[src/rtl/ethernet_st_packet_arbiter.sv]
// Packet-granular round-robin merge of NUM_IN Avalon-ST sources onto one TX stream.
// The grant is held from SOP to EOP, orphan beats are flushed while idle, and each port has statistics counters.
//
// state | meaning
// IDLE  | no packet in flight; flush orphan beats and pick the next SOP requester
// BUSY  | grant_id owns the output combinationally until its EOP beat transfers
module ethernet_st_packet_arbiter #(
  parameter int NUM_IN  = 2,
  parameter int DATA_W  = 32,
  parameter int ERR_W   = 6,
  parameter int EMPTY_W = 2,
  parameter int CNT_W   = 16,
  localparam int GNT_W  = (NUM_IN > 1) ? $clog2(NUM_IN) : 1
) (
  input  logic                       clk,
  input  logic                       reset,
  input  logic [NUM_IN-1:0]          in_valid,
  output logic [NUM_IN-1:0]          in_ready,
  input  logic [NUM_IN*DATA_W-1:0]   in_data,
  input  logic [NUM_IN*ERR_W-1:0]    in_error,
  input  logic [NUM_IN-1:0]          in_startofpacket,
  input  logic [NUM_IN-1:0]          in_endofpacket,
  input  logic [NUM_IN*EMPTY_W-1:0]  in_empty,
  input  logic                       out_ready,
  output logic                       out_valid,
  output logic [DATA_W-1:0]          out_data,
  output logic [ERR_W-1:0]           out_error,
  output logic                       out_startofpacket,
  output logic                       out_endofpacket,
  output logic [EMPTY_W-1:0]         out_empty,
  output logic [GNT_W-1:0]           grant_id,
  output logic                       busy,
  output logic [NUM_IN*CNT_W-1:0]    pkt_count,
  output logic [NUM_IN*CNT_W-1:0]    drop_count,
  input  logic                       clear_stats
);

  typedef enum logic {IDLE, BUSY} state_t;

  state_t            state_q, state_d;
  logic [GNT_W-1:0]  grant_d;
  logic [GNT_W-1:0]  cand;
  logic              found;
  logic [NUM_IN-1:0] req, orphan;
  logic              xfer_last;
  logic [CNT_W-1:0]  pkt_cnt  [NUM_IN];
  logic [CNT_W-1:0]  drop_cnt [NUM_IN];

  assign req       = in_valid & in_startofpacket;
  assign orphan    = in_valid & ~in_startofpacket;
  assign busy      = (state_q == BUSY);
  assign xfer_last = busy && in_valid[grant_id] && out_ready && in_endofpacket[grant_id];

  // Round-robin search starts one past the last winner, so the previous owner goes last.
  always_comb begin
    grant_d = grant_id;
    cand    = '0;
    found   = 1'b0;
    for (int k = 1; k <= NUM_IN; k++) begin
      cand = GNT_W'((int'(grant_id) + k) % NUM_IN);
      if (!found && req[cand]) begin
        found   = 1'b1;
        grant_d = cand;
      end
    end
  end

  always_comb begin
    state_d           = state_q;
    in_ready          = '0;
    out_valid         = 1'b0;
    out_data          = '0;
    out_error         = '0;
    out_startofpacket = 1'b0;
    out_endofpacket   = 1'b0;
    out_empty         = '0;
    case (state_q)
      IDLE: begin
        in_ready = orphan;
        if (found) state_d = BUSY;
      end
      BUSY: begin
        out_valid          = in_valid[grant_id];
        out_data           = in_data[int'(grant_id)*DATA_W +: DATA_W];
        out_error          = in_error[int'(grant_id)*ERR_W +: ERR_W];
        out_startofpacket  = in_startofpacket[grant_id];
        out_endofpacket    = in_endofpacket[grant_id];
        out_empty          = in_empty[int'(grant_id)*EMPTY_W +: EMPTY_W];
        in_ready[grant_id] = out_ready;
        if (xfer_last) state_d = IDLE;
      end
      default: state_d = IDLE;
    endcase
  end

  always_ff @(posedge clk) begin
    if (reset) begin
      state_q  <= IDLE;
      grant_id <= GNT_W'(NUM_IN - 1);
    end else begin
      state_q <= state_d;
      if (state_q == IDLE && found) grant_id <= grant_d;
    end
  end

  // clear_stats takes priority over a coincident increment.
  always_ff @(posedge clk) begin
    for (int i = 0; i < NUM_IN; i++) begin
      if (reset || clear_stats) begin
        pkt_cnt[i]  <= '0;
        drop_cnt[i] <= '0;
      end else begin
        if (xfer_last && int'(grant_id) == i) pkt_cnt[i] <= pkt_cnt[i] + CNT_W'(1);
        if (!busy && orphan[i]) drop_cnt[i] <= drop_cnt[i] + CNT_W'(1);
      end
    end
  end

  for (genvar gi = 0; gi < NUM_IN; gi++) begin : g_pack
    assign pkt_count[gi*CNT_W +: CNT_W]  = pkt_cnt[gi];
    assign drop_count[gi*CNT_W +: CNT_W] = drop_cnt[gi];
  end

endmodule
[config.mk]
export PLATFORM = ihp-sg13g2
export DESIGN_NAME = ethernet_st_packet_arbiter
export DESIGN_NICKNAME = d
export VERILOG_FILES = /design/src/rtl/ethernet_st_packet_arbiter.sv
export SDC_FILE = /design/constraint.sdc
export NUM_CORES = 1
export LEC_CHECK = 0
export BUFFER_PORTS_ARGS = -buffer_cell sg13g2_buf_4
export CAP_MARGIN = 10
export CORE_MARGIN = 22
export CORE_UTILIZATION = 54
export DETAILED_ROUTE_END_ITERATION = 10
export GPL_TIMING_DRIVEN = 0
export HOLD_SLACK_MARGIN = 0.05
export PLACE_DENSITY = 0.89
export SLEW_MARGIN = 20
export SYNTH_ARGS = -nofsm -noshare
export SYNTH_HDL_FRONTEND = slang
export SYNTH_SLANG_ARGS = --single-unit
[constraint.sdc]
create_clock -name clk -period 2.6 [get_ports clk]
set_clock_uncertainty 0.1 [all_clocks]
set_input_delay 0.78 -clock clk [delete_from_list [all_inputs] [get_ports clk]]
set_output_delay 0.78 -clock clk [all_outputs]
set_load 0.05 [all_outputs]
==> metrics.md, run 1 <==
| Metric | Value |
|---|---|
| Combinational Power Share | 15.2% |
| Final setup TNS | 0 ns |
| Failing checks | max-fanout violations |
| Die Y | 164 microns |
| Top cell type's share of synthesized area | 41.6% |
| Most used cell, CP | buf_2 |
| Antenna cell count | 0 |
| Synth unique cells | 29 |
| Post-Place Cells | 779 |
| Metal4 wire length | 754 microns |
| H-tree depth | 4 |
| Clock slew at reported path FFs | 0.03 ns |
| Starting Density | between 50% and 60% |
| Initial antenna violation count | 0 |
| #FFs+latches synth | 66 |
| Core Region | 0.0140 sq mm |
| Synthesis Warnings | 1 |
| Avg WL per Cell | ~28 microns |
| DR DRC count | 0 |
| First-pass GRT wire length | 33,500 microns |
| TAP cells | 0 |
| Worst hold margin | 0.243 ns |
| Grt ovf | 0 |
| Slowest cell on crit path | dfrbpq_1 |
| Num Clock Sinks | 66 |
| RSZ-0062 raised after global routing | no |
| Mapped Avg Cell Area | 15.8 sq um |
| DR WL Metal3 | between 8000 and 9000 microns |
| Seq pwr share | 54.2% |
| Initial DRC Count | 213 |
| Post-synthesis sequential area ratio | 41.6% |
| Placed cell areas | approximately 0.011 sq mm |
| Final worst-path cycle share | 93.4% |
| Final Hold Viols | 0 |
| Synth area leader | dfrbpq_1 |
| Total power | 0.00255 W |
| Leakage power | 243 nW |
| Routed Antenna Nets | 0 |
| CTS root buffer | buf_4 |
| Post-Layout Inst Area | 0.0118 sq mm |
| GRT Overall Usage | 11.5% |
| Clock power share | 30.6% |
| Layout Nets | 888 |
| Seq. cell area | 0.00323 sq mm |
| Die W | 164 microns |
| Max Slew Vio Count | 0 |
| Slew at the pin with the worst max-slew slack | 0.339 ns |
| Critical path peak fanout | 8 |
| CP peak stage delay | 0.19 ns |
| P&R area growth vs syn | 51.7% |
| Post-CTS Setup Repair Bufs | 0 |
| Max_slew headroom | between 80 and 90% |
| DP HPWL | 19,400 microns |
| Die area | between 0.02 and 0.03 sq mm |
| Crit Path Category | flip-flop to output port |
| Largest net degree at the start of global routing | 17 |
| Number of global-route vias before repair | 4,402 |
| Skew-Pair Late Insertion Delay | about 0.33 ns |
| Highest Clock Rate | ~410 MHz |
| Fillcell total | 530 |
| RePlAce Congestion | 0.523 |
| Internal power | 0.00204 W |
| Drt pass-1 iters | 4 |
| Max-cap violations | 0 |
| Worst Hold Class | flip-flop to flip-flop |
| Peak supply drop | about 4.5 mV |
| Cell area after synthesis | 0.00776 sq mm |
| Via count | 4,498 |
| Port Buffers | 199 |
| Max-fanout violation count | 1 |
| Worst endpoint required time | ~1.7 ns |
| Share of cells above drive strength 1 | 29.0% |
| Outcome | finished with violations |
| Pwr per Cell Area | around 220 mW/mm^2 |
| CP Capture Type | output port |
| Switching Fraction | 19.8% |
| Final Non-Filler Cells | 810 |
| Clock tree buffer depth | 2 |
| FP Rows | 31 |
| Crit-path cells | buf_4, buf_2, buf_2, buf_1, buf_2, mux2_1, and2_1, buf_4 |
| Tmin final | 2.43 ns |
| Setup violators final | 0 |
| Mapped Cells | between 400 and 500 |
| CP Data Arrival Time | 1.55 ns |
| Wirelength, routed | 22,700 microns |
| Boundary Pins | 201 |
| Ranking of synthesized cells by area | dfrbpq_1 42%, mux2_1 13%, and2_1 7.6% |
| Switching pwr | 0.000504 W |
| Multi-input gate area | around 0.0041 sq mm |
| Metal2 Wirelength | 13,900 microns |
| Startpoint types | flip-flop |
| Cts bufs inserted | 17 |
| Drt via density | around 5.6 |
| TritonCTS clock tree | built |
[worst max-delay path, delay by kind of cell (launching register included)]
kind	cells	cell delay (ns)
buffers and inverters	6	0.76
AND/OR/NAND/NOR	1	0.08
flip-flops	1	0.19
multiplexers	1	0.19
[cell usage after synthesis, drive strengths merged]
cell	n
and3	4
mux2	55
tiehi	1
inv	17
a21oi	24
dfrbpq	66
o21ai	22
xnor2	24
nand2	17
nor2	47
and2	65
nand2b	7
nor2b	3
nand4	19
nand3	21
or2	3
nand3b	6
nor4	9
or4	4
a221oi	1
and4	3
or3	16
nor3	17
buf	35
xor2	5
[what timing repair did]
| action | CTS | global route |
|---|---|---|
| gates resized for setup | 0 | 5 |
| endpoints found under the setup margin | 0 | 30 |
| hold buffers | 0 | 0 |
[cell type report]
cell class	count	area share, %
Buffer	35	2.56
Clock buffer	17	3.33
Clock inverter	14	0.647
Inverter	17	0.786
Multi-Input combinational cell	372	35.1
Sequential cell	66	27.5
Tie cell	66	4.07
Timing Repair Buffer	223	26.1
[kinds of logic (layout without fill, tap and decap cells)]
family                    count (synthesis)  in the layout  synth area share [%]
AOI/OAI and AO/OA                        47             47                  5.56
xor gates and xnor gates                 29             29                  5.42
buffers and inverters                    52            306                  5.07
DFF                                      66             66                  41.6
muxes                                    55             55                  12.9
other                                     1             66                0.0935
and+or+nand+nor                         241            241                  29.4
[cell usage in the layout, fill, tap and decap left out, types with 4 or more instances in the layout]
master	instances
a21oi_1	24
and2_1	65
and3_1	4
buf_1	43
buf_2	11
buf_4	205
buf_8	16
dfrbpq_1	66
inv_1	31
mux2_1	55
nand2_1	17
nand2b_1	7
nand3_1	21
nand3b_1	6
nand4_1	19
nor2_1	47
nor3_1	17
nor4_1	7
o21ai_1	22
or3_1	16
or4_1	4
tiehi	66
xnor2_1	24
xor2_1	5
[worst paths after layout]
path | endpoint | slack [ns] | from | depth (start not counted)
max reg2reg | drop_cnt[0][10] | 0.99 | busy | 8
max | out_data[25] | 0.17 | grant_id | 8
min reg2reg | drop_cnt[1][11] | 0.24 | drop_cnt[1][11] | 2
min | drop_cnt[1][11] | 0.24 | drop_cnt[1][11] | 2
[per-stage QoR]
step | worst slack [ns] | utilization [%]
CTS | 0.00110 | 84.0
floorplan | 0.449 | -
global route | 0.0516 | 84.1
global placement | 0.282 | 79.4
finish | 0.171 | 84.1
detailed placement | 0.283 | 80.7
[power groups by stage]
stage	clock network (W)	registers [W]	logic, W
after floorplan	0	0.00140	0.000200
after global placement	0	0.00139	0.000367
after detailed placement	0	0.00139	0.000384
after CTS	0.000787	0.00138	0.000386
after global routing	0.000835	0.00138	0.000410
final	0.000779	0.00138	0.000388
[sequential cells by signal, indices dropped and copies added, names as in the netlist]
signal    cells
busy          1
drop_cnt     32
grant_id      1
pkt_cnt      32
[layer usage]
layer | GRT usage, % | part of all wire [%]
Metal5 | 0 | 0
Metal2 | 33.3 | 61
Metal4 | 0.189 | 3.3
Metal3 | 14.9 | 36
Note: power is estimated with default switching activity, not from simulation.
==> run 2: changes to the inputs <==
CORE_UTILIZATION = 55   (was 54)
CTS_BUF_LIST = sg13g2_buf_8   (was not set)
PLACE_DENSITY = 0.9   (was 0.89)
==> run 2 against run 1 <==
Effect of this change: the flow still finishes with violations (max-fanout violations); largest power group unchanged; wire length increased by 2.2%; non-clock buffer count did not move; highest routed layer unchanged; via count is 2.3% higher; power grew 0.65%; sequential share of layout area is essentially flat; first-iteration DRC count down 5.6%.
==> metrics.md, run 2 (synthesis gave the netlist of run 1 again) <==
| Metric | Value |
|---|---|
| Share of cells above drive strength 1 | 28.5% (was 29.0%) |
| Slowest cell on crit path | buf_1 (was dfrbpq_1) |
| Clock power share | 31.0% (was 30.6%) |
| Outcome | finished with violations (unchanged) |
| Highest Clock Rate | 405 MHz (was 412 MHz) |
| Die W | 163 microns (was 164 microns) |
| Pwr per Cell Area | 218 mW/mm^2 (was 216 mW/mm^2) |
| Layout Nets | 888 (unchanged) |
| Final setup TNS | 0 ns (unchanged) |
| Max_slew headroom | 85.7% (was 86.5%) |
| Switching Fraction | 19.8% (about the same) |
| TritonCTS clock tree | built (unchanged) |
| Switching pwr | 0.000508 W (was 0.000504 W) |
| Final worst-path cycle share | 94.9% (was 93.4%) |
| Hold_buf cts | 0 (unchanged) |
| TAP cells | 0 (unchanged) |
| Core Region | 0.0139 sq mm (was 0.0140 sq mm) |
| Slew at the pin with the worst max-slew slack | 0.359 ns (was 0.339 ns) |
| Resized Gates After CTS | 0 (unchanged) |
| Wirelength, routed | 23,200 microns (was 22,700 microns) |
| Final Hold Viols | 0 (unchanged) |
| GRT Overall Usage | 12.0% (was 11.5%) |
| Drt pass-1 iters | 5 (was 4) |
| Failing checks | max-fanout violations (unchanged) |
| Drt via density | 5.68 (was 5.55) |
| Crit-path cells | buf_4, buf_2, buf_1, buf_1, buf_1, mux2_1, and2_1, buf_4 (was buf_4, buf_2, buf_2, buf_1, buf_2, mux2_1, and2_1, buf_4) |
| Startpoint types | flip-flop (unchanged) |
| Starting Density | 55.9% (was 55.4%) |
| Peak supply drop | 2.83 mV (was 4.45 mV) |
| Seq pwr share | 53.9% (was 54.2%) |
| P&R area growth vs syn | 51.7% (about the same) |
| DR DRC count | 0 (unchanged) |
| Max-fanout violation count | 1 (unchanged) |
| Worst Hold Class | flip-flop to flip-flop (unchanged) |
| Max Slew Vio Count | 0 (unchanged) |
| Largest regs | drop_cnt (32), pkt_cnt (32) (unchanged) |
| Cts bufs inserted | 17 (unchanged) |
| R2R Path Start | busy (unchanged) |
| Commonest non-fill, non-tap cell in the layout | buf_4 (unchanged) |
| Most used cell, CP | buf_1 (was buf_2) |
| Number of global-route vias before repair | 4,563 (was 4,402) |
| DP HPWL | 19,700 microns (was 19,400 microns) |
| Clock tree buffer depth | 2 (unchanged) |
| Post-layout util | 84.8% (was 84.1%) |
| HP Start | drop_cnt[1][11] (unchanged) |
| Internal power | 0.00205 W (was 0.00204 W) |
| Antenna cell count | 0 (unchanged) |
| RePlAce Congestion | 0.525 (was 0.523) |
| Clock slew at reported path FFs | 0.03 ns (about the same) |
| Setup violators final | 0 (unchanged) |
| Initial antenna violation count | 0 (unchanged) |
| Routed Antenna Nets | 0 (unchanged) |
| Crit Path Category | flip-flop to output port (unchanged) |
| CP Data Arrival Time | 1.59 ns (was 1.55 ns) |
| CP peak stage delay | 0.24 ns (was 0.19 ns) |
| Crit. Startpoint | grant_id (unchanged) |
| Combinational Power Share | 15.1% (was 15.2%) |
| Via count | 4,602 (was 4,498) |
| Die Y | 163 microns (was 164 microns) |
| H-tree depth | 4 (unchanged) |
| RSZ-0062 raised after global routing | no (unchanged) |
| Port Buffers | 199 (unchanged) |
| Grt ovf | 0 (unchanged) |
| Num Clock Sinks | 66 (unchanged) |
| Initial DRC Count | 201 (was 213) |
| Max-cap violations | 0 (unchanged) |
| Skew-Pair Late Insertion Delay | 0.23 ns (was 0.33 ns) |
| CP Capture Type | output port (unchanged) |
| Total power | 0.00256 W (was 0.00255 W) |
| Post-CTS Setup Repair Bufs | 0 (unchanged) |
| CTS root buffer | buf_8 (was buf_4) |
| Largest net degree at the start of global routing | 17 (unchanged) |
| Boundary Pins | 201 (unchanged) |
| Tmin final | 2.47 ns (was 2.43 ns) |
| Most frequent cells in the layout | 204 x buf_4, 66 x dfrbpq_1, 66 x tiehi, 65 x and2_1, 55 x mux2_1 (was 205 x buf_4, 66 x dfrbpq_1, 66 x tiehi, 65 x and2_1, 55 x mux2_1) |
| First-pass GRT wire length | 34,400 microns (was 33,500 microns) |
| Worst hold margin | 0.240 ns (was 0.243 ns) |
| Critical path peak fanout | 8 (unchanged) |
| Avg WL per Cell | 28.7 microns (was 28.0 microns) |
| Worst endpoint required time | 1.72 ns (about the same) |
| Fillcell total | 520 (was 530) |
| Die area | 0.0265 sq mm (was 0.0269 sq mm) |
| FP Rows | 31 (unchanged) |
| Leakage power | 237 nW (was 243 nW) |
==> run 2: changes by cell type in the layout (fill, tap and decap cells not counted) <==
cell,delta
buf_1,+4
buf_4,-1
buf_2,-4
buf_8,+1
==> run 2: layout make-up <==
class / count / area [sq um] / area share (%)
multi-input combinational: 372 / 4130 / 35.1
sequential: 66 / 3230 / 27.5
timing repair buffer: 223 / 3060 / 26.0
tie: 66 / 479 / 4.07
clock buffer: 17 / 401 / 3.40
buffer: 35 / 301 / 2.56
inverter: 17 / 92.5 / 0.786
clock inverter: 14 / 76.2 / 0.647
==> run 2: power by group through the flow <==
| stage | registers (W) | clock network (W) | logic [W] |
|---|---|---|---|
| 6_report | 0.00138 | 0.000795 | 0.000386 |
| 3_5_place_dp | 0.00139 | 0 | 0.000382 |
| 4_1_cts | 0.00138 | 0.000800 | 0.000384 |
| 2_1_floorplan | 0.00140 | 0 | 0.000200 |
| 5_1_grt | 0.00138 | 0.000842 | 0.000408 |
| 3_3_place_gp | 0.00139 | 0 | 0.000367 |
==> run 2: critical path, delay by kind of cell, from the launching register on <==
kind / cells / cell delay (ns)
buf+inv: 6 / 0.88
simple gates: 1 / 0.09
flops: 1 / 0.19
mux: 1 / 0.21
==> run 2: per-stage QoR <==
| step | setup slack (ns) | cells | cell area [sq um] |
|---|---|---|---|
| 2_1_floorplan | 0.449 | 556 | 8240 |
| 3_3_place_gp | 0.271 | 755 | 11100 |
| 3_5_place_dp | 0.261 | 779 | 11300 |
| 4_1_cts | 0.102 | 810 | 11800 |
| 5_1_grt | 0.00871 | 810 | 11800 |
| 6_report | 0.133 | 810 | 11800 |
==> run 2: path summary, 6_finish.rpt <==
path                            cells past startpoint              end  slack [ns]
worst min register to register                      2  drop_cnt[1][11]        0.24
worst min-delay path                                2  drop_cnt[1][11]        0.24
worst max register to register                      8  drop_cnt[0][10]        0.98
worst max-delay path                                8     out_data[21]        0.13
==> run 2: layer usage <==
layer   wire length (microns)  vias up  GRT usage (%)
Metal1                      -     2307              -
Metal2                  14100     2116           35.3
Metal3                   8180      179           15.1
Metal4                    971        0         0.0696
Metal5                      0        -              0
==> run 3: changes to the inputs <==
ABC_AREA = 1   (was not set)
CORE_UTILIZATION = 54   (was 55)
==> run 3 against run 2 <==
Effect of this change: critical path depth is 1 lower; largest cell class is now registers; power down 1.0%; via count up 1.0%; area after synthesis shrank 7.3%; clock power down 2%; worst setup slack got worse by 0.021 ns; utilization is 1.0 points higher; first-iteration DRC count increased by 62%; the run still ends with max-fanout violations unresolved; register-to-register slack worse by 0.20 ns; sequential cell count unchanged.
==> metrics.md, run 3 <==
| Metric | Value |
|---|---|
| Outcome | finished with violations (unchanged) |
| Failing checks | max-fanout violations (unchanged) |
| Cts bufs inserted | 17 (unchanged) |
| DP HPWL | 18,500 microns (was 19,700 microns) |
| CTS root buffer | buf_8 (unchanged) |
| RePlAce Congestion | 0.676 (was 0.525) |
| R2R Path Start | busy (unchanged) |
| Die W | 159 microns (was 163 microns) |
| Most frequent cells in the layout | 200 x buf_4, 123 x inv_1, 93 x o21ai_1, 67 x a21oi_1 (was 204 x buf_4, 66 x dfrbpq_1, 66 x tiehi, 65 x and2_1, 55 x mux2_1) |
| Final Non-Filler Cells | 868 (was 810) |
| Crit Path Category | primary input to output port (was flip-flop to output port) |
| Reg2Reg Setup Slack | 0.78 ns (was 0.98 ns) |
| Commonest non-fill, non-tap cell in the layout | buf_4 (unchanged) |
| Cell area after synthesis | 0.00719 sq mm (was 0.00776 sq mm) |
| Initial antenna violation count | 0 (unchanged) |
| Hold_buf cts | 0 (unchanged) |
| Highest Clock Rate | 402 MHz (was 405 MHz) |
| Hold path cells | 2 (unchanged) |
| Avg WL per Cell | 24.9 microns (was 28.7 microns) |
| Most used cell, CP | buf_4 (was buf_1) |
| Critical R2R Capture | pkt_cnt[1][7] (was drop_cnt[0][10]) |
| Layout Nets | 946 (was 888) |
| Top FF cell, synth | dfrbpq_1 (unchanged) |
| Number of global-route vias before repair | 4,478 (was 4,563) |
| Top cell type's share of synthesized area | 44.9% (was 41.6%) |
| FF-to-FF path depth | 12 (was 8) |
| Max Slew Vio Count | 0 (unchanged) |
| Final worst-path cycle share | 95.7% (was 94.9%) |
| Most frequent cell after synthesis | inv_1 (was dfrbpq_1) |
| Resized Gates After CTS | 0 (unchanged) |
| Pwr per Cell Area | 226 mW/mm^2 (was 218 mW/mm^2) |
| Mapped Avg Cell Area | 13.1 sq um (was 15.8 sq um) |
| HP Start | drop_cnt[0][15] (was drop_cnt[1][11]) |
| Largest net degree at the start of global routing | 17 (unchanged) |
| Leakage power | 215 nW (was 237 nW) |
| Post-layout util | 85.8% (was 84.8%) |
| CP Data Arrival Time | 1.61 ns (was 1.59 ns) |
| Initial DRC Count | 325 (was 201) |
| Worst Hold Class | flip-flop to flip-flop (unchanged) |
| Boundary Pins | 201 (unchanged) |
| Post-Layout Inst Area | 0.0112 sq mm (was 0.0118 sq mm) |
| Startpoint types | primary input (was flip-flop) |
| Post-Place Cells | 837 (was 779) |
| Routed Antenna Nets | 0 (unchanged) |
| Setup violators final | 0 (unchanged) |
| Post-synthesis sequential area ratio | 44.9% (was 41.6%) |
| TritonCTS clock tree | built (unchanged) |
| H-tree depth | 4 (unchanged) |
| Max-cap violations | 0 (unchanged) |
| Synthesis Warnings | 1 (unchanged) |
| First-pass GRT wire length | 32,300 microns (was 34,400 microns) |
| Final Hold Viols | 0 (unchanged) |
| Via count | 4,649 (was 4,602) |
| Drt pass-1 iters | 4 (was 5) |
| Final setup slack of the worst path | 0.112 ns (was 0.133 ns) |
| Port Buffers | 200 (was 199) |
| Wirelength, routed | 21,600 microns (was 23,200 microns) |
| RSZ-0062 raised after global routing | no (unchanged) |
| Num Clock Sinks | 66 (unchanged) |
| TAP cells | 0 (unchanged) |
| Slowest cell on crit path | buf_1 (unchanged) |
| Grt ovf | 0 (unchanged) |
| Core Region | 0.0131 sq mm (was 0.0139 sq mm) |
| Final setup TNS | 0 ns (unchanged) |
| Crit. Startpoint | in_valid[0] (was grant_id) |
| Drt via density | 5.36 (was 5.68) |
| Synth area leader | dfrbpq_1 (unchanged) |
| Buf/Inv on CP | 5 (was 6) |
| Post-CTS Setup Repair Bufs | 0 (unchanged) |
| Slew at the pin with the worst max-slew slack | 0.299 ns (was 0.359 ns) |
| Peak supply drop | 3.55 mV (was 2.83 mV) |
| CP peak stage delay | 0.21 ns (was 0.24 ns) |
| Die area | 0.0254 sq mm (was 0.0265 sq mm) |
| Family with the most delay on the worst path | buffers and inverters (unchanged) |
| FP Rows | 30 (was 31) |
| Share of cells above drive strength 1 | 28.8% (was 28.5%) |
| Skew-Pair Late Insertion Delay | 0.22 ns (was 0.23 ns) |
| Mapped Cells | 550 (was 491) |
| Endpoint, Worst Hold | drop_cnt[0][15] (was drop_cnt[1][11]) |
| Critical path peak fanout | 8 (unchanged) |
| Metal4 wire length | 876 microns (was 971 microns) |
| Metal2 Wirelength | 10,300 microns (was 14,100 microns) |
| Pre-CTS setup slack | 0.0232 ns (was 0.261 ns) |
| Largest regs | drop_cnt (32), pkt_cnt (32) (unchanged) |
| CP Capture Type | output port (unchanged) |
| Tmin final | 2.49 ns (was 2.47 ns) |
| #FFs+latches synth | 66 (unchanged) |
| DR WL Metal3 | 10,500 microns (was 8180 microns) |
| GRT Overall Usage | 11.4% (was 12.0%) |
| Clock tree buffer depth | 2 (unchanged) |
| Placed cell areas | 0.0107 sq mm (was 0.0113 sq mm) |
| Crit-path cells | buf_4, inv_1, nor3_2, buf_1, inv_2, o21ai_1, buf_4 (was buf_4, buf_2, buf_1, buf_1, buf_1, mux2_1, and2_1, buf_4) |
| Synth unique cells | 24 (was 29) |
| Clock slew at reported path FFs | 0.03 ns (about the same) |
| Die Y | 159 microns (was 163 microns) |
| Synth cell count leaders | 110 x inv_1, 93 x o21ai_1, 67 x a21oi_1 (was 66 x dfrbpq_1, 65 x and2_1, 55 x mux2_1) |
| P&R area growth vs syn | 55.8% (was 51.7%) |
| Starting Density | 55.1% (was 55.9%) |
| Max_slew headroom | 88.1% (was 85.7%) |
| DR DRC count | 0 (unchanged) |
| Antenna cell count | 0 (unchanged) |
| Ranking of synthesized cells by area | dfrbpq_1 45%, o21ai_1 12%, a21oi_1 8.4% (was dfrbpq_1 42%, mux2_1 13%, and2_1 7.6%) |
| Max-fanout violation count | 1 (unchanged) |
| Worst endpoint required time | 1.72 ns (about the same) |
[run 3: changes by cell type in the layout (fill, tap and decap cells not counted), sizes merged, moves of 14 or more]
cell	previous run	this run
inv	31	127
o21ai	22	93
xnor2	24	0
nand2	17	58
or3	16	0
and2	65	2
a21oi	24	67
nor3	17	31
mux2	55	0
[run 3: metrics by stage]
stage | hold slack, ns | total power, W
finish | 0.209 | 0.00253
global route | 0.229 | 0.00260
CTS | 0.212 | 0.00254
detailed placement | 0.201 | 0.00176
global placement | 0.192 | 0.00174
floorplan | 0.320 | 0.00157
[run 3: worst max-delay path by stage]
| stage | to | slack, ns | depth (start not counted) |
|---|---|---|---|
| floorplan | in_ready[0] | 0.32 | 4 |
| global placement | in_ready[0] | -0.00003 | 6 |
| detailed placement | in_ready[0] | 0.02 | 7 |
| CTS | in_ready[0] | 0.007 | 7 |
| global route | in_ready[0] | 0.04 | 7 |
| finish | in_ready[0] | 0.11 | 7 |
[run 3: final cells by class]
cell class / instances / area [sq um]
clock buffers: 17 / 401
tie cells: 66 / 479
clock inverters: 14 / 76.2
multi-input cells: 347 / 3160
fillers: 501 / 1860
inverters: 113 / 622
plain buffers: 23 / 169
flip-flops and latches: 66 / 3230
repair buffers: 222 / 3060
[run 3: worst register-to-register path: cells and delay by family (launching register included)]
| family | cells | stage delay [ns] |
|---|---|---|
| DFF | 1 | 0.18 |
| AOI/OAI and AO/OA | 3 | 0.27 |
| buffers and inverters | 5 | 0.62 |
| and+or+nand+nor | 4 | 0.52 |
[run 3: layer usage]
layer	global-route usage, %	up-vias	share of wire (%)
Metal3	18.8	149	48
Metal2	27.5	2090	47
Metal4	0.125	0	4.0
Metal5	0	-	0
Metal1	-	2410	-
[run 3: power by group]
group / internal, W / switching [W] / total [W]
Sequential: 0.00138 / 0.00000142 / 0.00138
Combinational: 0.000148 / 0.000226 / 0.000374
Clock: 0.000491 / 0.000291 / 0.000782
Total: 0.00202 / 0.000519 / 0.00253
[run 3: logic make-up (layout without fill, tap and decap cells)]
group                  after synthesis  in the layout  share of synthesized area, %
buffers and inverters              136            389                          11.0
DFF                                 66             66                          44.9
and+or+nand+nor                    186            186                          23.6
AOI/OAI and AO/OA                  161            161                          20.4
other                                1             66                         0.101
